This run uses the IHP SG13G2 PDK with a modified .lib file. The gates' delay, capacitance and power values were changed, so the results differ from those of the original IHP SG13G2. The other PDK files (.lef, .gds, wire RC) are unchanged.

===== config.mk =====
export PLATFORM = ihp-sg13g2
export DESIGN_NAME = pipelined_barrel_shifter
export DESIGN_NICKNAME = d
export VERILOG_FILES = /design/src/rtl/shift_pkg.sv /design/src/rtl/barrel_stage.sv /design/src/rtl/pipelined_barrel_shifter.sv
export SDC_FILE = /design/constraint.sdc
export NUM_CORES = 1
export LEC_CHECK = 0
export BUFFER_PORTS_ARGS = -buffer_cell sg13g2_buf_2
export CAP_MARGIN = 20
export CORE_MARGIN = 20
export CORE_UTILIZATION = 63
export CTS_CLUSTER_SIZE = 8
export DETAILED_ROUTE_END_ITERATION = 10
export LIB_FILES = /design/modified/sg13g2_stdcell_typ_1p20V_25C.lib
export PLACE_DENSITY = 0.93
export SYNTH_ARGS = -nofsm -noshare
export SYNTH_HDL_FRONTEND = slang
export SYNTH_HIERARCHICAL = 1
export SYNTH_SLANG_ARGS = --single-unit

===== constraint.sdc =====
create_clock -name i_clock -period 2 [get_ports i_clock]
set_input_delay 0.1 -clock i_clock [delete_from_list [all_inputs] [get_ports i_clock]]
set_output_delay 0.1 -clock i_clock [all_outputs]
set_load 0.03 [all_outputs]

===== src/rtl/shift_pkg.sv =====
// shift_pkg: operation and direction encodings shared by the barrel shifter blocks
package shift_pkg;
    typedef enum logic [1:0] {
        OP_ROTATE   = 2'd0,
        OP_LSHIFT   = 2'd1,
        OP_ASHIFT   = 2'd2,
        OP_RESERVED = 2'd3
    } shift_op_t;
    localparam logic DIR_LEFT  = 1'b0;
    localparam logic DIR_RIGHT = 1'b1;
endpackage


===== src/rtl/barrel_stage.sv =====
// barrel_stage: applies the amount bits in [LO, HI) for one pipeline stage, combinationally
module barrel_stage
    import shift_pkg::*;
#(
    parameter int DW = 8,
    parameter int AW = 3,
    parameter int LO = 0,
    parameter int HI = 1
) (
    input  logic [DW-1:0] data_i,
    input  logic [AW-1:0] amt_i,
    input  logic          dir_i,
    input  logic [1:0]    op_i,
    output logic [DW-1:0] data_o
);
    localparam logic [AW-1:0] MASK = AW'(((1 << HI) - 1) & ~((1 << LO) - 1));
    function automatic logic [DW-1:0] shift_by(input logic [DW-1:0] d, input int w, input logic dir, input logic [1:0] op);
        logic [DW-1:0] fill;
        fill = (op == OP_ASHIFT && d[DW-1]) ? ~({DW{1'b1}} >> w) : '0;
        if (op == OP_ROTATE)
            return dir == DIR_LEFT ? (d << w) | (d >> (DW - w)) : (d >> w) | (d << (DW - w));
        return dir == DIR_LEFT ? d << w : (d >> w) | fill;
    endfunction
    always_comb begin
        data_o = op_i == OP_RESERVED ? data_i : shift_by(data_i, int'(amt_i & MASK), dir_i, op_i);
    end
endmodule


===== src/rtl/pipelined_barrel_shifter.sv =====
// pipelined_barrel_shifter: rotate/shift unit split across NUM_STAGES valid/ready register stages
module pipelined_barrel_shifter
    import shift_pkg::*;
#(
    parameter int DATA_WIDTH = 8,
    parameter int NUM_STAGES = $clog2(DATA_WIDTH)
) (
    input  logic                          i_clock,
    input  logic                          i_reset,
    input  logic [DATA_WIDTH-1:0]         i_data,
    input  logic [$clog2(DATA_WIDTH)-1:0] i_amt,
    input  logic                          i_dir,
    input  logic [1:0]                    i_op,
    input  logic                          i_valid,
    output logic                          o_ready,
    output logic [DATA_WIDTH-1:0]         o_data,
    output logic                          o_valid,
    input  logic                          i_ready
);
    localparam int AW  = $clog2(DATA_WIDTH);
    localparam int BPS = (AW + NUM_STAGES - 1) / NUM_STAGES;
    function automatic int hi_bit(input int j);
        return (j + 1) * BPS < AW ? (j + 1) * BPS : AW;
    endfunction
    logic [DATA_WIDTH-1:0] data_d [NUM_STAGES];
    logic [DATA_WIDTH-1:0] data_q [NUM_STAGES];
    logic [DATA_WIDTH-1:0] shifted [NUM_STAGES];
    logic [AW-1:0]         amt_d [NUM_STAGES];
    logic [AW-1:0]         amt_q [NUM_STAGES];
    logic [1:0]            op_d [NUM_STAGES];
    logic [1:0]            op_q [NUM_STAGES];
    logic [NUM_STAGES-1:0] dir_d, dir_q, vld_d, vld_q, load;
    logic                  go;
    always_comb begin
        go = i_ready;
        for (int k = NUM_STAGES - 1; k >= 0; k--) begin
            go      = go || !vld_q[k];
            load[k] = go;
        end
    end
    always_comb begin
        data_d[0] = i_data;
        amt_d[0]  = i_amt;
        dir_d[0]  = i_dir;
        op_d[0]   = i_op;
        vld_d[0]  = i_valid;
        for (int k = 1; k < NUM_STAGES; k++) begin
            data_d[k] = shifted[k-1];
            amt_d[k]  = (amt_q[k-1] >> hi_bit(k - 1)) << hi_bit(k - 1);
            dir_d[k]  = dir_q[k-1];
            op_d[k]   = op_q[k-1];
            vld_d[k]  = vld_q[k-1];
        end
    end
    always_ff @(posedge i_clock or posedge i_reset) begin
        if (i_reset) begin
            for (int k = 0; k < NUM_STAGES; k++) begin
                data_q[k] <= '0;
                amt_q[k]  <= '0;
                op_q[k]   <= '0;
            end
            dir_q <= '0;
            vld_q <= '0;
        end else begin
            for (int k = 0; k < NUM_STAGES; k++) begin
                if (load[k]) begin
                    data_q[k] <= data_d[k];
                    amt_q[k]  <= amt_d[k];
                    op_q[k]   <= op_d[k];
                    dir_q[k]  <= dir_d[k];
                    vld_q[k]  <= vld_d[k];
                end
            end
        end
    end
    for (genvar g = 0; g < NUM_STAGES; g++) begin : g_stage
        barrel_stage #(
            .DW(DATA_WIDTH),
            .AW(AW),
            .LO(g * BPS < AW ? g * BPS : AW),
            .HI(hi_bit(g))
        ) u_stage (
            .data_i(data_q[g]),
            .amt_i (amt_q[g]),
            .dir_i (dir_q[g]),
            .op_i  (op_q[g]),
            .data_o(shifted[g])
        );
    end
    assign o_ready = load[0];
    assign o_valid = vld_q[NUM_STAGES-1];
    assign o_data  = shifted[NUM_STAGES-1];
endmodule


===== ihp-sg13g2_excerpts/config.mk =====
# Some lines of ihp-sg13g2/config.mk
# A value set with ?= is a default, which the design's own settings replace.
export DONT_USE_CELLS += \
sg13g2_lgcp_1 \
sg13g2_sighold \
sg13g2_slgcp_1 \
sg13g2_dfrbp_2
export MIN_ROUTING_LAYER    ?= Metal2
export MAX_ROUTING_LAYER    ?= Metal5

===== ihp-sg13g2_excerpts/tech.lef =====
# Some lines of ihp-sg13g2/lef/sg13g2_tech.lef
LAYER Metal2
  TYPE ROUTING ;
  DIRECTION VERTICAL ;
  PITCH 0.48 ;
  WIDTH 0.20 ;
END Metal2
LAYER Metal3
  TYPE ROUTING ;
  DIRECTION HORIZONTAL ;
  PITCH 0.42 ;
  WIDTH 0.20 ;
END Metal3
LAYER Metal4
  TYPE ROUTING ;
  DIRECTION VERTICAL ;
  PITCH 0.48 ;
  WIDTH 0.20 ;
END Metal4
LAYER Metal5
  TYPE ROUTING ;
  DIRECTION HORIZONTAL ;
  PITCH 0.42 ;
  WIDTH 0.20 ;
END Metal5
# Some lines of ihp-sg13g2/lef/sg13g2_stdcell.lef
SITE CoreSite
  CLASS CORE ;
  SIZE 0.48 BY 3.78 ;
END CoreSite

===== ihp-sg13g2_excerpts/setRC.tcl =====
# Some lines of ihp-sg13g2/setRC.tcl
# kohm/um and pF/um, for estimates until the routed wires are extracted.
set_layer_rc -layer Metal2 -resistance 2.53519E-03 -capacitance 1.69121E-04
set_layer_rc -layer Metal3 -resistance 1.54329E-03 -capacitance 1.82832E-04
set_layer_rc -layer Metal4 -resistance 6.31424E-04 -capacitance 1.66454E-04
set_layer_rc -layer Metal5 -resistance 6.84051E-04 -capacitance 8.57431E-05
set_wire_rc -signal -resistance 2.07259E-03 -capacitance 1.73072E-04
set_wire_rc -clock -resistance 2.48603E-03 -capacitance 1.44812E-04

===== ihp-sg13g2_excerpts/modified/cells.lib =====
/* modified .lib: these are not the original PDK's values */
/* An excerpt, not the whole library; the values are the modified ones that the flow read. It holds,
   for a selection of cell families, the type with the most instances after synthesis of run 1. Some
   cells of the worst setup path after layout of run 1 are included. Delay tables are given for some
   arcs of that path, cut to the rows and columns near its slews and loads. Of an arc's conditions,
   only those that set its delay on the path are kept. The other tables are samples, cut to their
   first index points. Other cells, attributes and tables are omitted. */
/* /design/modified/sg13g2_stdcell_typ_1p20V_25C.lib (modified) */
library (sg13g2_stdcell_typ_1p20V_25C) {
  delay_model : table_lookup;
  capacitive_load_unit (1,pf);
  leakage_power_unit : "1pW";
  time_unit : "1ns";
  voltage_unit : "1V";
  nom_voltage : 1.2;
  power_lut_template (POWER_7x7ds1) {
    variable_1 : input_transition_time;
    variable_2 : total_output_net_capacitance;
  }
  lu_table_template (TIMING_DELAY_7x7ds1) {
    variable_1 : input_net_transition;
    variable_2 : total_output_net_capacitance;
  }
  power_lut_template (passive_POWER_7x1ds1) {
    variable_1 : input_transition_time;
  }
  cell (sg13g2_a21oi_1) {
    area : 9.072;
    cell_leakage_power : 151.11;
    pin (Y) {
      direction : "output";
      function : "!((A1*A2)+B1)";
      max_capacitance : 0.3;
      timing () {
        related_pin : "A1";
        timing_sense : negative_unate;
        timing_type : combinational;
        cell_rise (TIMING_DELAY_7x7ds1) {
          index_1 ("0.0186, 0.0966");
          index_2 ("0.001, 0.0234");
          values ( \
            "0.055354, 0.21087", \
            "0.0857244, 0.249171" \
          );
        }
      }
    }
    pin (A1) {
      direction : "input";
      capacitance : 0.00201933;
    }
    pin (A2) {
      direction : "input";
      capacitance : 0.00204316;
    }
    pin (B1) {
      direction : "input";
      capacitance : 0.00192845;
    }
  }
  cell (sg13g2_and2_1) {
    area : 9.072;
    cell_leakage_power : 184.397;
    pin (X) {
      direction : "output";
      function : "(A*B)";
      max_capacitance : 0.3;
      timing () {
        related_pin : "A";
        timing_sense : positive_unate;
        timing_type : combinational;
        cell_rise (TIMING_DELAY_7x7ds1) {
          index_1 ("0.0186, 0.0966");
          index_2 ("0.001, 0.0234");
          values ( \
            "0.0961314, 0.195869", \
            "0.142806, 0.243955" \
          );
        }
      }
    }
    pin (A) {
      direction : "input";
      capacitance : 0.00211032;
    }
    pin (B) {
      direction : "input";
      capacitance : 0.00210498;
    }
  }
  cell (sg13g2_buf_1) {
    area : 7.2576;
    pin (X) {
      direction : "output";
      function : "A";
      max_capacitance : 0.3;
      timing () {
        related_pin : "A";
        timing_sense : positive_unate;
        timing_type : combinational;
        cell_rise (TIMING_DELAY_7x7ds1) {
          index_1 ("0.0186, 0.0966, 0.174");
          index_2 ("0.0234, 0.039, 0.0648");
          values ( \
            "0.115315, 0.158891, 0.230819", \
            "0.149228, 0.192875, 0.26469", \
            "0.170779, 0.214343, 0.286279" \
          );
        }
      }
    }
    pin (A) {
      direction : "input";
      capacitance : 0.00183335;
    }
  }
  cell (sg13g2_buf_8) {
    area : 23.5872;
    cell_leakage_power : 1066.74;
    pin (X) {
      direction : "output";
      function : "A";
      max_capacitance : 2.4;
    }
    pin (A) {
      direction : "input";
      capacitance : 0.00693828;
    }
  }
  cell (sg13g2_dfrbpq_1) {
    area : 48.9888;
    cell_leakage_power : 551.357;
    pin (Q) {
      direction : "output";
      function : "IQ";
      max_capacitance : 0.3;
      timing () {
        related_pin : "CLK";
        timing_sense : non_unate;
        timing_type : rising_edge;
        cell_rise (TIMING_DELAY_7x7ds1) {
          index_1 ("0.0186, 0.0966");
          index_2 ("0.001, 0.0234");
          values ( \
            "0.132865, 0.188323", \
            "0.164801, 0.220747" \
          );
        }
      }
    }
    pin (CLK) {
      direction : "input";
      capacitance : 0.00271429;
      internal_power () {
        rise_power (passive_POWER_7x1ds1) {
          index_1 ("0.0186, 0.0966");
          values ( \
            "0.00883744, 0.0085284" \
          );
        }
      }
    }
    pin (D) {
      direction : "input";
      capacitance : 0.00139123;
    }
    pin (RESET_B) {
      direction : "input";
      capacitance : 0.00498493;
    }
    ff (IQ,IQN) {
      clear : "RESET_B'";
      clocked_on : "CLK";
      next_state : "D";
    }
  }
  cell (sg13g2_inv_1) {
    area : 5.4432;
    cell_leakage_power : 91.3546;
    pin (Y) {
      direction : "output";
      function : "!(A)";
      max_capacitance : 0.3;
      timing () {
        related_pin : "A";
        timing_sense : negative_unate;
        timing_type : combinational;
        cell_rise (TIMING_DELAY_7x7ds1) {
          index_1 ("0.0186, 0.0966");
          index_2 ("0.001, 0.0234");
          values ( \
            "0.0234438, 0.0967825", \
            "0.0454101, 0.145212" \
          );
        }
      }
    }
    pin (A) {
      direction : "input";
      capacitance : 0.00226529;
    }
  }
  cell (sg13g2_mux2_1) {
    area : 18.144;
    cell_leakage_power : 266.046;
    pin (X) {
      direction : "output";
      function : "(!S*A0)+(S*A1)";
      max_capacitance : 0.3;
      timing () {
        related_pin : "S";
        timing_sense : negative_unate;
        timing_type : combinational;
        when : "(A0 * !A1)";
        cell_fall (TIMING_DELAY_7x7ds1) {
          index_1 ("0.0966, 0.174, 0.3294");
          index_2 ("0.001, 0.0234");
          values ( \
            "0.189191, 0.261797", \
            "0.212593, 0.285068", \
            "0.24616, 0.318739" \
          );
        }
      }
      internal_power () {
        related_pin : "S";
        rise_power (POWER_7x7ds1) {
          index_1 ("0.0186, 0.0966");
          index_2 ("0.001, 0.0234, 0.039");
          values ( \
            "0.00916754, 0.00955194, 0.00957972", \
            "0.00907528, 0.0094402, 0.00949918" \
          );
        }
      }
    }
    pin (A0) {
      direction : "input";
      capacitance : 0.00236347;
    }
    pin (A1) {
      direction : "input";
      capacitance : 0.00245192;
    }
    pin (S) {
      direction : "input";
      capacitance : 0.00429276;
    }
  }
  cell (sg13g2_nand2b_1) {
    area : 9.072;
    cell_leakage_power : 168.49;
    pin (Y) {
      direction : "output";
      function : "!(!A_N*B)";
      max_capacitance : 0.3;
    }
    pin (A_N) {
      direction : "input";
      capacitance : 0.00181617;
    }
    pin (B) {
      direction : "input";
      capacitance : 0.00245055;
    }
  }
  cell (sg13g2_nand3b_1) {
    area : 12.7008;
    pin (Y) {
      direction : "output";
      function : "!(!A_N*B*C)";
      max_capacitance : 0.3;
      timing () {
        related_pin : "B";
        timing_sense : negative_unate;
        timing_type : combinational;
        cell_fall (TIMING_DELAY_7x7ds1) {
          index_1 ("0.0186, 0.0966");
          index_2 ("0.0234, 0.039");
          values ( \
            "0.175102, 0.260028", \
            "0.205604, 0.290952" \
          );
        }
      }
    }
    pin (A_N) {
      direction : "input";
      capacitance : 0.00180027;
    }
    pin (B) {
      direction : "input";
      capacitance : 0.0024082;
    }
    pin (C) {
      direction : "input";
      capacitance : 0.00242177;
    }
  }
  cell (sg13g2_nor2_2) {
    area : 10.8864;
    pin (Y) {
      direction : "output";
      function : "!(A+B)";
      max_capacitance : 0.3;
      timing () {
        related_pin : "B";
        timing_sense : negative_unate;
        timing_type : combinational;
        cell_rise (TIMING_DELAY_7x7ds1) {
          index_1 ("0.174, 0.3294");
          index_2 ("0.001, 0.0234, 0.039");
          values ( \
            "0.0515812, 0.134139, 0.176313", \
            "0.0637377, 0.170148, 0.22135" \
          );
        }
      }
    }
    pin (A) {
      direction : "input";
      capacitance : 0.00383019;
    }
    pin (B) {
      direction : "input";
      capacitance : 0.00369885;
    }
  }
  cell (sg13g2_nor2b_1) {
    area : 9.072;
    cell_leakage_power : 158.915;
    pin (Y) {
      direction : "output";
      function : "!(A+!B_N)";
      max_capacitance : 0.3;
    }
    pin (A) {
      direction : "input";
      capacitance : 0.0019295;
    }
    pin (B_N) {
      direction : "input";
      capacitance : 0.00149551;
    }
  }
  cell (sg13g2_o21ai_1) {
    area : 9.072;
    cell_leakage_power : 181.095;
    pin (Y) {
      direction : "output";
      function : "!((A1+A2)*B1)";
      max_capacitance : 0.3;
      timing () {
        related_pin : "A1";
        timing_sense : negative_unate;
        timing_type : combinational;
        cell_rise (TIMING_DELAY_7x7ds1) {
          index_1 ("0.0186, 0.0966, 0.174");
          index_2 ("0.001, 0.0234, 0.039");
          values ( \
            "0.0614942, 0.205737, 0.304505", \
            "0.0877204, 0.235549, 0.334578", \
            "0.104773, 0.261064, 0.360455" \
          );
        }
      }
      internal_power () {
        related_pin : "B1";
        rise_power (POWER_7x7ds1) {
          index_1 ("0.0186, 0.0966");
          index_2 ("0.001, 0.0234, 0.039");
          values ( \
            "0.00167436, 0.0021821, 0.00217457", \
            "0.00152273, 0.00194875, 0.00198728" \
          );
        }
      }
    }
    pin (A1) {
      direction : "input";
      capacitance : 0.00225894;
    }
    pin (A2) {
      direction : "input";
      capacitance : 0.0022382;
    }
    pin (B1) {
      direction : "input";
      capacitance : 0.00215045;
    }
  }
  cell (sg13g2_or2_2) {
    area : 10.8864;
    cell_leakage_power : 274.034;
    pin (X) {
      direction : "output";
      function : "(A+B)";
      max_capacitance : 0.6;
      timing () {
        related_pin : "A";
        timing_sense : positive_unate;
        timing_type : combinational;
        cell_rise (TIMING_DELAY_7x7ds1) {
          index_1 ("0.0186, 0.0966, 0.174");
          index_2 ("0.001, 0.0468, 0.078");
          values ( \
            "0.0952057, 0.197607, 0.260033", \
            "0.154614, 0.258115, 0.320516", \
            "0.195198, 0.301763, 0.364061" \
          );
        }
      }
    }
    pin (A) {
      direction : "input";
      capacitance : 0.00174382;
    }
    pin (B) {
      direction : "input";
      capacitance : 0.00162138;
    }
  }
  cell (sg13g2_tielo) {
    area : 7.2576;
    cell_leakage_power : 93.1353;
    pin (L_LO) {
      direction : "output";
      function : "0";
    }
  }
}

# results with the modified .lib
* Word-level counts from Yosys, hierarchy flattened *
Index checks and enable logic that the tools add are counted.

operators by class
  add/subtract/negate cells = 3
  equality and inequality tests = 6
  shift-type cells = 15
  mux-type cells = 21
  bitwise logic cells = 12
  reductions and logical operators = 12

operators by type and width
  cell                                             count
  2-to-1 mux 8 bit                                 18
  << shifter 8 x 32 -> 8 bit                       3
  >> shifter 8 x 32 -> 8 bit                       3
  bitwise OR 8 bit                                 9
  inverter 8 bit                                   3
  equality test 2 bit, second input constant       6
  << shifter 8 x 1 -> 8 bit                        1
  << shifter 8 x 2 -> 8 bit                        1
  << shifter 8 x 3 -> 8 bit                        1
  >> shifter 8 x 1 -> 8 bit                        1
  >> shifter 8 x 1 -> 8 bit, first input constant  1
  >> shifter 8 x 2 -> 8 bit                        1
  >> shifter 8 x 2 -> 8 bit, first input constant  1
  >> shifter 8 x 3 -> 8 bit                        1
  >> shifter 8 x 3 -> 8 bit, first input constant  1
  logical NOT 2 bit                                3
  subtractor 4 x 1 -> 5 bit, first input constant  1
  subtractor 4 x 2 -> 5 bit, first input constant  1
  subtractor 4 x 3 -> 5 bit, first input constant  1
  logical AND 1 bit                                3
  logical NOT 1 bit                                3
  logical OR 1 bit                                 3
  2-to-1 mux 1 bit                                 3

word-level totals
  register bits after elaboration = 42
  bits of input ports = 18
  output and inout bits = 10

* Depth between registers and ports, before layout *
Gate-level depths: netlist of run 1.

  depth in word-level cells = 7
  mapped depth = 6
  depth with buffers taken out = 4

* By module *
Netlist of run 1, hierarchy kept.

modules (own cells, without submodules)
  module                             instances  cells each  area an instance (sq um)  sequential area each (sq um)
  pipelined_barrel_shifter           1          96          2,953.8                   2,057.5
  barrel_stage (g_stage[1].u_stage)  1          34          446.3                     0.0
  barrel_stage (g_stage[0].u_stage)  1          29          422.8                     0.0
  barrel_stage (g_stage[2].u_stage)  1          42          366.5                     0.0

* Worst setup path after synthesis of run 1 *
Ideal clock, no wire load.

  path kind = flip-flop to output port
  start = reg amt_q[2] (netlist name)
  end = out o_data[7]
  arrival = 0.836 ns
  required time = 1.900 ns
  slack = 1.064 ns
  stages on the path, launching flop included = 4
  buffers on the path = 0
  cells stage by stage = dfrbpq_1 -> and2_1 -> mux2_1 -> a221oi_1

between the ends
  word-level cells in the longest chain between the ends = 7
  elaborated cells on any way between the ends = 16

ends and longest elaborated chain
  item                                                                           line                                    text
  start, declared                                                                pipelined_barrel_shifter.sv:29          logic [AW-1:0] amt_q [NUM_STAGES];
  start signal, assigned by index                                                pipelined_barrel_shifter.sv:68          amt_q[k] <= amt_d[k];
  subtractor 4 x 3 -> 5 bit / >> shifter 8 x 3 -> 8 bit (equally long branches)  barrel_stage.sv:21, barrel_stage.sv:19
  >> shifter 8 x 32 -> 8 bit (tied with other cells)                             barrel_stage.sv:21                      return dir == DIR_LEFT ? (d << w) | (d >> (DW - w)) : (d >> w) | (d << (DW - w));
  bitwise OR 8 bit / 2-to-1 mux 8 bit (equally long branches)                    barrel_stage.sv:21, barrel_stage.sv:19
  2-to-1 mux 8 bit / bitwise OR 8 bit (equally long branches)                    barrel_stage.sv:21, barrel_stage.sv:22
  2-to-1 mux 8 bit, on equally long branches                                     barrel_stage.sv:20, barrel_stage.sv:22
  2-to-1 mux 8 bit *                                                             barrel_stage.sv:22                      return dir == DIR_LEFT ? d << w : (d >> w) | fill;
  2-to-1 mux 8 bit *                                                             barrel_stage.sv:25                      data_o = op_i == OP_RESERVED ? data_i : shift_by(data_i, int'(amt_i & MASK), dir_i, op_i);
  end, declared                                                                  pipelined_barrel_shifter.sv:16          output logic [DATA_WIDTH-1:0] o_data,

Every way passes the cells marked *; elsewhere a longest branch is shown, timed or not. The select of a mux whose other input is x is not followed.

* Final worst setup path of run 1 *
  start = reg vld_q[2]
  end = reg data_q[19] (netlist name)

between the ends
  word-level cells in the longest chain between the ends = 4

ends and longest elaborated chain
  item                             line                            text
  start, declared                  pipelined_barrel_shifter.sv:32  logic [NUM_STAGES-1:0] dir_d, dir_q, vld_d, vld_q, load;
  start signal, assigned by index  pipelined_barrel_shifter.sv:71  vld_q[k] <= vld_d[k];
  logical NOT 1 bit                pipelined_barrel_shifter.sv:37  go = go || !vld_q[k];
  logical OR 1 bit (3 in a row)    pipelined_barrel_shifter.sv:37
  end signal, assigned by index    pipelined_barrel_shifter.sv:67  data_q[k] <= data_d[k];
  end, declared                    pipelined_barrel_shifter.sv:26  logic [DATA_WIDTH-1:0] data_q [NUM_STAGES];

No other way between the ends.
A chain may end at the register's enable or synchronous reset.

* The excerpt's cells in the synthesized netlist of run 1 *
cells by type
  cell type                      count  area of all instances (sq um)
  mux2_1                         67     1,215.6
  dfrbpq_1                       42     2,057.5
  o21ai_1                        17     154.2
  inv_1                          13     70.8
  nor2b_1                        8      72.6
  and2_1                         6      54.4
  a21oi_1                        5      45.4
  nand2b_1                       5      45.4
  buf_8                          3      70.8
  nand3b_1                       1      12.7
  nor2_2                         1      10.9
  or2_2                          1      10.9
  buf_1                          1      7.3
  tielo                          1      7.3
  types not in the excerpt (14)  30     353.8
  total                          201    4,189.4

* Worst setup path after layout of run 1, arc by arc *
Loads are pin plus wire capacitance. Wire resistance can move a delay away from a plain table lookup.

start of the path
  path kind = flip-flop to flip-flop
  launch clock arrival = 0.2187 ns

arc by arc
  cell type  pins      edge in and out  input wire delay (ns)  input transition (ns)  fanout  load (pF)  arc delay (ns)
  dfrbpq_1   CLK to Q  rise to rise     0.0000                 0.0432                 3       0.0127     0.1719
  nand3b_1   B to Y    rise to fall     0.0001                 0.0512                 8       0.0382     0.2682
  nor2_2     B to Y    fall to rise     0.0005                 0.3002                 3       0.0128     0.1151
  buf_1      A to X    rise to rise     0.0002                 0.0949                 7       0.0291     0.1640
  buf_1      A to X    rise to rise     0.0005                 0.1245                 8       0.0405     0.2047
  mux2_1     S to X    rise to fall     0.0001                 0.1704                 1       0.0060     0.2278

at the end point
  arrival = 1.3718 ns
  required time = 2.1162 ns
  slack = 0.7444 ns

# results with the modified .lib
==> run metrics, run 1 <==
Die Wd between 100 and 150 um; dpl ws around 0.72 ns; HP Class input port to flop; Detail Route Antenna Nets 0; DRT Pass-1 Iters 4; fin crit period around 1.3 ns; Ant. Diodes 0; final wirelength 5750 um; CTS Root Cell buf_4; min-delay src i_valid; Crit Path Class flop to flop; Die Ht approximately 120 um; Metal4 GRT Util 0%; Slew headroom between 80% and 90%; final number of max-transition violations 0; warning count from the yosys run 6; Worst Path Arrival 1.37 ns; FF-to-FF End data_q[19]$_DFFE_PP0P_; GP Congestion about 0.5; pwr dens 484 nW/um^2; routed len/inst roughly 23 um; Worst Tran Pin Value approximately 0.3 ns; Metal3 Resource Use GR approximately 8.8%; final hold violations 0; Worst setup SP type flop; busiest grt layer Metal2; Critical Path End Type flop; Req. time, crit path roughly 2.1 ns; Mapped Cells 200; die area roughly 15000 sq um; Clock Sinks 42; Port Buf Inserts 27; Clk Latency, worst-skew pair about 0.22 ns; DRC errors left 0; GRT Metal2 Usage around 16%; Worst Skew 0.00558 ns; first-pass GRT wire length approximately 9500 um; hold_buf cts 0; CTS tree built; worst vdd ir 0.00290 V; Final WS setup 0.744 ns; maximum clock rate ~0.80 GHz; initial DRC count 75; r2r setup slk between 0.7 and 0.8 ns; Core Area 6130 sq um; post-cts repair resize count 0; RSZ-0062 raised after global routing false; share of layout cells above drive strength 1 18.7%; max-fanout violation count 0; hold path endpoint vld_q[0]$_DFFE_PP0P_; gr ovfl total 0; I/O pins 28; TritonCTS buffer count 9; leak pwr between 150 and 200 nW; worst reg2reg path depth 5; Tcrit/Tclk final a little over three fifths; count of final setup violators 0; Synth Area per Inst 20.9 sq um; post-CTS setup buffer count 0; via/cell ratio 6.09; Netlist Area Pre-Place about 4200 sq um; Setup TNS 0 ns; n_taps 0; initial antenna violation count 0; row count 20; Final nets 260; Starting Density ~68%; clock-pin slew on the worst setup and hold paths roughly 0.04 ns; CTS H-Tree Depth 3; layout overhead on the synthesized area 9.11%; clk buf depth 2; status finished, final reports clean; syn nets between 200 and 250; GRT Util Overall approximately 5.9%; via count 1497; vias in the first global route approximately 1500; Max FO, Critical Path 8; worst hold path depth 2; DP HPWL 4440 um; post-layout util 74.4%; largest net degree at the start of global routing 9; Max Cap Viol 0; origin of the critical flop-to-flop path vld_q[2]$_DFFE_PP0P_
placed cells by master (no fill, tap or decap), types with 5 or more instances in the layout:
master    count
mux2_1       67
nor2b_1       8
dfrbpq_1     42
nand2b_1      5
o21ai_1      17
buf_1        13
buf_4        15
inv_1        13
buf_2        27
and2_1        6
a21oi_1       5
flip-flops by register name (all words and copies together) (netlist names):
register	cells
data_q	24
op_d	4
amt_d	3
amt_q	3
dir_q	3
vld_q	3
op_q	2
worst max-delay path: stages, from the launching register on:
cell and delay [ns]:
dfrbpq_1 0.17, nand3b_1 0.27, nor2_2 0.12, buf_1 0.16, buf_1 0.20, mux2_1 0.23
where the power goes:
group,switching [W],internal [W]
sequential,0.000103,0.00107
combinational,0.000265,0.000310
clock,0.000181,0.000275
stage by stage:
step	instances	hold slack, ns	instance area, sq um	total power [W]
floorplan	200	0.222	4180	0.00162
global placement	231	0.234	4350	0.00174
detailed placement	231	0.245	4350	0.00177
CTS	246	0.0583	4560	0.00223
global route	246	0.0477	4560	0.00233
finish	246	0.0655	4560	0.00221
layout make-up:
class,count,area (sq um)
clock buffers,15,218
fillers,250,1570
inverters,14,78.0
multi-input cells,135,1870
flip-flops and latches,42,2060
repair buffers,40,339
routing by layer:
layer   wire length [um]  part of all wire, %
Metal5                 0                    0
Metal4               121                  2.1
Metal3              2380                   41
Metal2              3250                   57
how the worst max path moves through the flow:
stage | startpoint | end | slack (ns) | cells after the start
5_1_grt | vld_q[2]$_DFFE_PP0P_ | data_q[19]$_DFFE_PP0P_ | 0.63 | 5
6_report | vld_q[2]$_DFFE_PP0P_ | data_q[19]$_DFFE_PP0P_ | 0.74 | 5
3_3_place_gp | i_ready | data_q[21]$_DFFE_PP0P_ | 0.76 | 6
3_5_place_dp | i_ready | data_q[19]$_DFFE_PP0P_ | 0.72 | 6
4_1_cts | vld_q[2]$_DFFE_PP0P_ | data_q[19]$_DFFE_PP0P_ | 0.72 | 5
2_1_floorplan | i_reset | amt_d[2]$_DFFE_PP0P_ | 0.92 | 1
Note: power is estimated with default switching activity, not from simulation.
==> inputs of run 2 (changes only) <==
--- a/config.mk
+++ b/config.mk
@@ -8,11 +8,11 @@
 export BUFFER_PORTS_ARGS = -buffer_cell sg13g2_buf_2
 export CAP_MARGIN = 20
 export CORE_MARGIN = 20
-export CORE_UTILIZATION = 63
+export CORE_UTILIZATION = 53
 export CTS_CLUSTER_SIZE = 8
 export DETAILED_ROUTE_END_ITERATION = 10
 export LIB_FILES = /design/modified/sg13g2_stdcell_typ_1p20V_25C.lib
-export PLACE_DENSITY = 0.93
+export PLACE_DENSITY = 0.84
 export SYNTH_ARGS = -nofsm -noshare
 export SYNTH_HDL_FRONTEND = slang
 export SYNTH_HIERARCHICAL = 1
==> constraint.sdc (replaced) <==
create_clock -name i_clock -period 1.1 [get_ports i_clock]
set_input_delay 0.055 -clock i_clock [delete_from_list [all_inputs] [get_ports i_clock]]
set_output_delay 0.055 -clock i_clock [all_outputs]
set_load 0.03 [all_outputs]
# results with the modified .lib
==> run 2 against run 1 <==
  * Die area up 12%
  * Cell count up 4.5%
  * Global-route usage down 0.78 points
==> run metrics, run 2 (synthesized netlist as in run 1, its figures left out) <==
status finished, final reports clean; clock-pin slew on the worst setup and hold paths approximately 0.040 ns; Core Area approximately 7300 sq um; Die Wd 129 um; Max Cap Viol 0; initial antenna violation count 0; fin crit period between 1 and 1.5 ns; CTS H-Tree Depth 3; share of layout cells above drive strength 1 21.8%; GP Congestion 0.516; Starting Density a little under three fifths; DRC errors left 0; Critical Path End Type output pin; clk buf depth 2; dpl ws 0.183 ns; n_taps 0; WL Metal4 65 um; via/cell ratio around 6; Worst Tran Pin Value 0.213 ns; Ant. Diodes 0; Die Ht roughly 130 um; Crit Path Class flop to output pin; Worst setup SP type flop; DP HPWL around 4400 um; Largest Register data_q; Clk Latency, worst-skew pair about 0.22 ns; final number of max-transition violations 0; Fillers roughly 350; final hold violations 0; DR WL Metal3 ~2600 um; Detail Route Antenna Nets 0; Port Buf Inserts 27; TritonCTS buffer count 9; layout overhead on the synthesized area 11.8%; leak pwr between 200 and 300 nW; final wirelength around 5800 um; die area around 17000 sq um; Setup TNS 0 ns; Largest register FFs 24; Max FO, Critical Path 5; DRT Pass-1 Iters 4; gr ovfl total 0; worst vdd ir between 0.01 and 0.015 V; Final WS setup between 0.04 and 0.05 ns; vias in the first global route 1579; largest net degree at the start of global routing 9; origin of the critical flop-to-flop path op_d[3]$_DFFE_PP0P_; maximum clock rate roughly 0.95 GHz; CTS tree built; Slew headroom ~90%; count of final setup violators 0; Worst Path Arrival 1.00 ns; placed cells 236; min-delay src i_op[1]; via count between 1500 and 2000; Req. time, crit path approximately 1.0 ns; row count 22; Tcrit/Tclk final a little over nine tenths; initial DRC count between 100 and 150; HP Class input port to flop; pwr dens between 800 and 900 nW/um^2; most frequent cells in the layout mux2_1 (67), dfrbpq_1 (40), buf_2 (32), o21ai_1 (17), buf_1 (17); WL Metal2 about 3100 um; RSZ-0062 raised after global routing true; Worst Skew 0.00330 ns; Clock Sinks 42; first-pass GRT wire length between 9000 and 10000 um; fin cells between 200 and 300; routed len/inst roughly 23 um; commonest non-fill, non-tap cell in the layout mux2_1; I/O pins 28; WHS between 0.02 and 0.03 ns; CTS Root Cell buf_4; Critical Path Start dir_q[2]$_DFFE_PP0P_; Final nets between 200 and 300; max-fanout violation count 0; GRT Util Overall approximately 5.1%
[run 2: changes by cell type in the layout (fill, tap and decap cells not counted), sizes merged]
cell / before / now
buf: 55 / 65
dlygate4sd3: 0 / 1
[run 2: what timing repair did]
action | 4_1_cts | 5_1_grt
setup endpoints to repair | 0 | 8
hold endpoints to repair | 0 | 1
resized for setup | 0 | 7
setup buffers | 0 | 5
hold buffers | 0 | 1
[run 2: area by class of cell]
cell class | instances | area (sq um) | share of cell area [%]
Clock buffer | 15 | 218 | 4.66
Multi-Input combinational cell | 135 | 1870 | 40.0
Timing Repair Buffer | 51 | 445 | 9.51
Inverter | 14 | 79.8 | 1.71
Sequential cell | 42 | 2060 | 44.1
[run 2: final timing paths]
path,end,slack (ns),cells after the start
max,o_data[7],0.05,5
min,op_d[3]$_DFFE_PP0P_,0.03,2
min reg2reg,vld_q[2]$_DFFE_PP0P_,0.24,1
max in group asynchronous,dir_q[1]$_DFFE_PP0P_,0.60,4
min in group asynchronous,op_d[2]$_DFFE_PP0P_,0.12,2
max reg2reg,data_q[15]$_DFFE_PP0P_,0.18,3
[run 2: worst max-delay path, cell delays in order, from the launching register on]
cell	delay [ns]
dfrbpq_2	0.17
and2_1	0.11
buf_2	0.08
mux2_1	0.12
a221oi_1	0.16
buf_2	0.15
[run 2: power by group]
group / total, W / internal [W] / switching, W
Sequential: 0.00213 / 0.00196 / 0.000174
Combinational: 0.00109 / 0.000599 / 0.000490
Clock: 0.000833 / 0.000500 / 0.000333
[run 2: metal layers]
metal	part of all wire, %	vias up	global-route usage (%)
Metal1	-	853	-
Metal2	54	680	12.1
Metal3	45	18	8.70
Metal4	1.1	0	0
Metal5	0	-	0
[run 2: stage by stage]
stage          utilization, %  total power (W)  cell area (sq um)
2_1_floorplan               -          0.00294               4180
3_3_place_gp             59.8          0.00318               4390
3_5_place_dp             59.8          0.00321               4390
4_1_cts                  62.7          0.00404               4610
5_1_grt                  63.7          0.00428               4680
6_report                 63.7          0.00405               4680
==> inputs of run 3 (changes only) <==
--- a/config.mk
+++ b/config.mk
@@ -11,6 +11,7 @@
 export CORE_UTILIZATION = 53
 export CTS_CLUSTER_SIZE = 8
 export DETAILED_ROUTE_END_ITERATION = 10
+export GPL_TIMING_DRIVEN = 0
 export LIB_FILES = /design/modified/sg13g2_stdcell_typ_1p20V_25C.lib
 export PLACE_DENSITY = 0.84
 export SYNTH_ARGS = -nofsm -noshare
# results with the modified .lib
==> run 3 against run 2 <==
  * Worst hold slack worse by 0.0067 ns
  * Sequential share of layout area down 1.6 points
  * Die area unchanged
  * Cell count up 1.9%
  * Critical path type unchanged
  * Largest cell class unchanged
  * Largest power group unchanged
==> run metrics, run 3 (synthesized netlist as in run 1, its figures left out) <==
clock-pin slew on the worst setup and hold paths 0.04 ns; RSZ-0062 raised after global routing false; fin crit period just over 1 ns; HP Class input port to flop; Setup TNS 0 ns; WL Metal2 around 3400 um; die area 16600 sq um; Design Area, Final between 4000 and 5000 sq um; Critical Path Start op_q[1]$_DFFE_PP0P_; vias in the first global route approximately 1600; FF-to-FF End data_q[8]$_DFFE_PP0P_; Clock Sinks 42; CP top delay family buffers and inverters; Worst Skew 0.00434 ns; Fillers roughly 330; Detail Route Antenna Nets 0; maximum clock rate just under 1 GHz; slowest stage cell, crit path mux2_1; Ant. Diodes 0; DP HPWL 4670 um; row count 22; Clk Latency, worst-skew pair ~0.22 ns; max-fanout violation count 0; origin of the critical flop-to-flop path dir_q[0]$_DFFE_PP0P_; Largest register FFs 24; final hold violations 0; most frequent cell on the critical path buf_2; Largest Register data_q; DRC errors left 0; routed len/inst around 23 um; Levels on crit path 5; leak pwr 291 nW; r2r setup slk around 0.11 ns; Starting Density 56.9%; Worst setup SP type flop; gr ovfl total 0; share of layout cells above drive strength 1 about a quarter; clk buf depth 2; Worst Tran Pin Value between 0.2 and 0.25 ns; Slew headroom 91.1%; commonest non-fill, non-tap cell in the layout mux2_1; Tcrit/Tclk final between 90 and 100%; via count between 1500 and 2000; CTS Root Cell buf_4; first-pass GRT wire length roughly 10000 um; status finished, final reports clean; initial antenna violation count 0; Port Buf Inserts 27; CP cell instances buf_2 > inv_2 > mux2_1 > a221oi_1 > buf_2; DR WL Metal3 2710 um; layout overhead on the synthesized area 16.2%; Worst Path Arrival ~0.98 ns; CTS H-Tree Depth 3; Max FO, Critical Path 8; crit path to o_data[7]; via/cell ratio about 5.8; Critical Path End Type output pin; GRT Util Overall between 5 and 6%; dpl cell area about 4500 sq um; Die Ht 129 um; final number of max-transition violations 0; DRT Pass-1 Iters 4; Crit Path Class flop to output pin; Req. time, crit path roughly 1.0 ns; worst reg2reg path depth 6; pwr dens 847 nW/um^2; Final WS setup 0.0608 ns; TritonCTS buffer count 9; Max Cap Viol 0; Core Area between 7000 and 8000 sq um; crit-path max cell delay 0.17 ns; dpl ws around 0.037 ns; GP Congestion 0.508; Final nets roughly 280; initial DRC count 66; I/O pins 28; final wirelength between 6000 and 7000 um; n_taps 0; number of buffers and inverters on the critical path 3; CTS tree built; most frequent cells in the layout mux2_1 (67), dfrbpq_1 (39), buf_2 (30), buf_4 (20), o21ai_1 (17); count of final setup violators 0; WL Metal4 9 um; worst vdd ir a little over 0.008 V; Die Wd roughly 130 um; largest net degree at the start of global routing 9
run 3: timing repair:
item | CTS | global route
setup buffers | 0 | 7
hold buffers | 0 | 1
pin swaps | 2 | 7
endpoints found under the hold margin | 0 | 1
resized for setup | 4 | 14
endpoints found under the setup margin | 3 | 11
run 3: metrics by stage:
stage	instances	hold WS, ns	power [W]	util (%)
after floorplan	200	0.177	0.00294	-
after global placement	227	0.229	0.00321	60.3
after detailed placement	240	0.236	0.00326	61.6
after CTS	255	0.00412	0.00410	64.8
after global routing	262	0.0000662	0.00434	66.2
final	262	0.0196	0.00412	66.2
run 3: final cells by class:
cell class                      count  area (sq um)  share of cell area, %
Timing Repair Buffer               48           448                   9.22
Inverter                           14          79.8                   1.64
Multi-Input combinational cell    135          1870                   38.6
Sequential cell                    42          2060                   42.4
Clock buffer                       15           218                   4.48
Buffer                              8           178                   3.66
run 3: worst min-delay path by stage:
stage | from | to | slack [ns] | cells after the start
after floorplan | i_valid | vld_q[0]$_DFFE_PP0P_ | 0.18 | 1
after global placement | vld_q[1]$_DFFE_PP0P_ | vld_q[2]$_DFFE_PP0P_ | 0.23 | 1
after detailed placement | vld_q[1]$_DFFE_PP0P_ | vld_q[2]$_DFFE_PP0P_ | 0.24 | 1
after CTS | i_valid | vld_q[0]$_DFFE_PP0P_ | 0.004 | 2
after global routing | i_valid | vld_q[0]$_DFFE_PP0P_ | 0.00007 | 2
final | i_valid | vld_q[0]$_DFFE_PP0P_ | 0.02 | 2
run 3: power by group:
part / internal, W / switching, W
combinational: 0.000666 / 0.000511
clock: 0.000500 / 0.000321
sequential: 0.00196 / 0.000163
total: 0.00312 / 0.000996
run 3: routing by layer:
layer | GRT usage, % | vias to the layer above | part of all wire, %
Metal1 | - | 858 | -
Metal2 | 13.3 | 665 | 55
Metal3 | 8.90 | 2 | 45
Metal4 | 0 | 0 | 0.15
Metal5 | 0 | - | 0
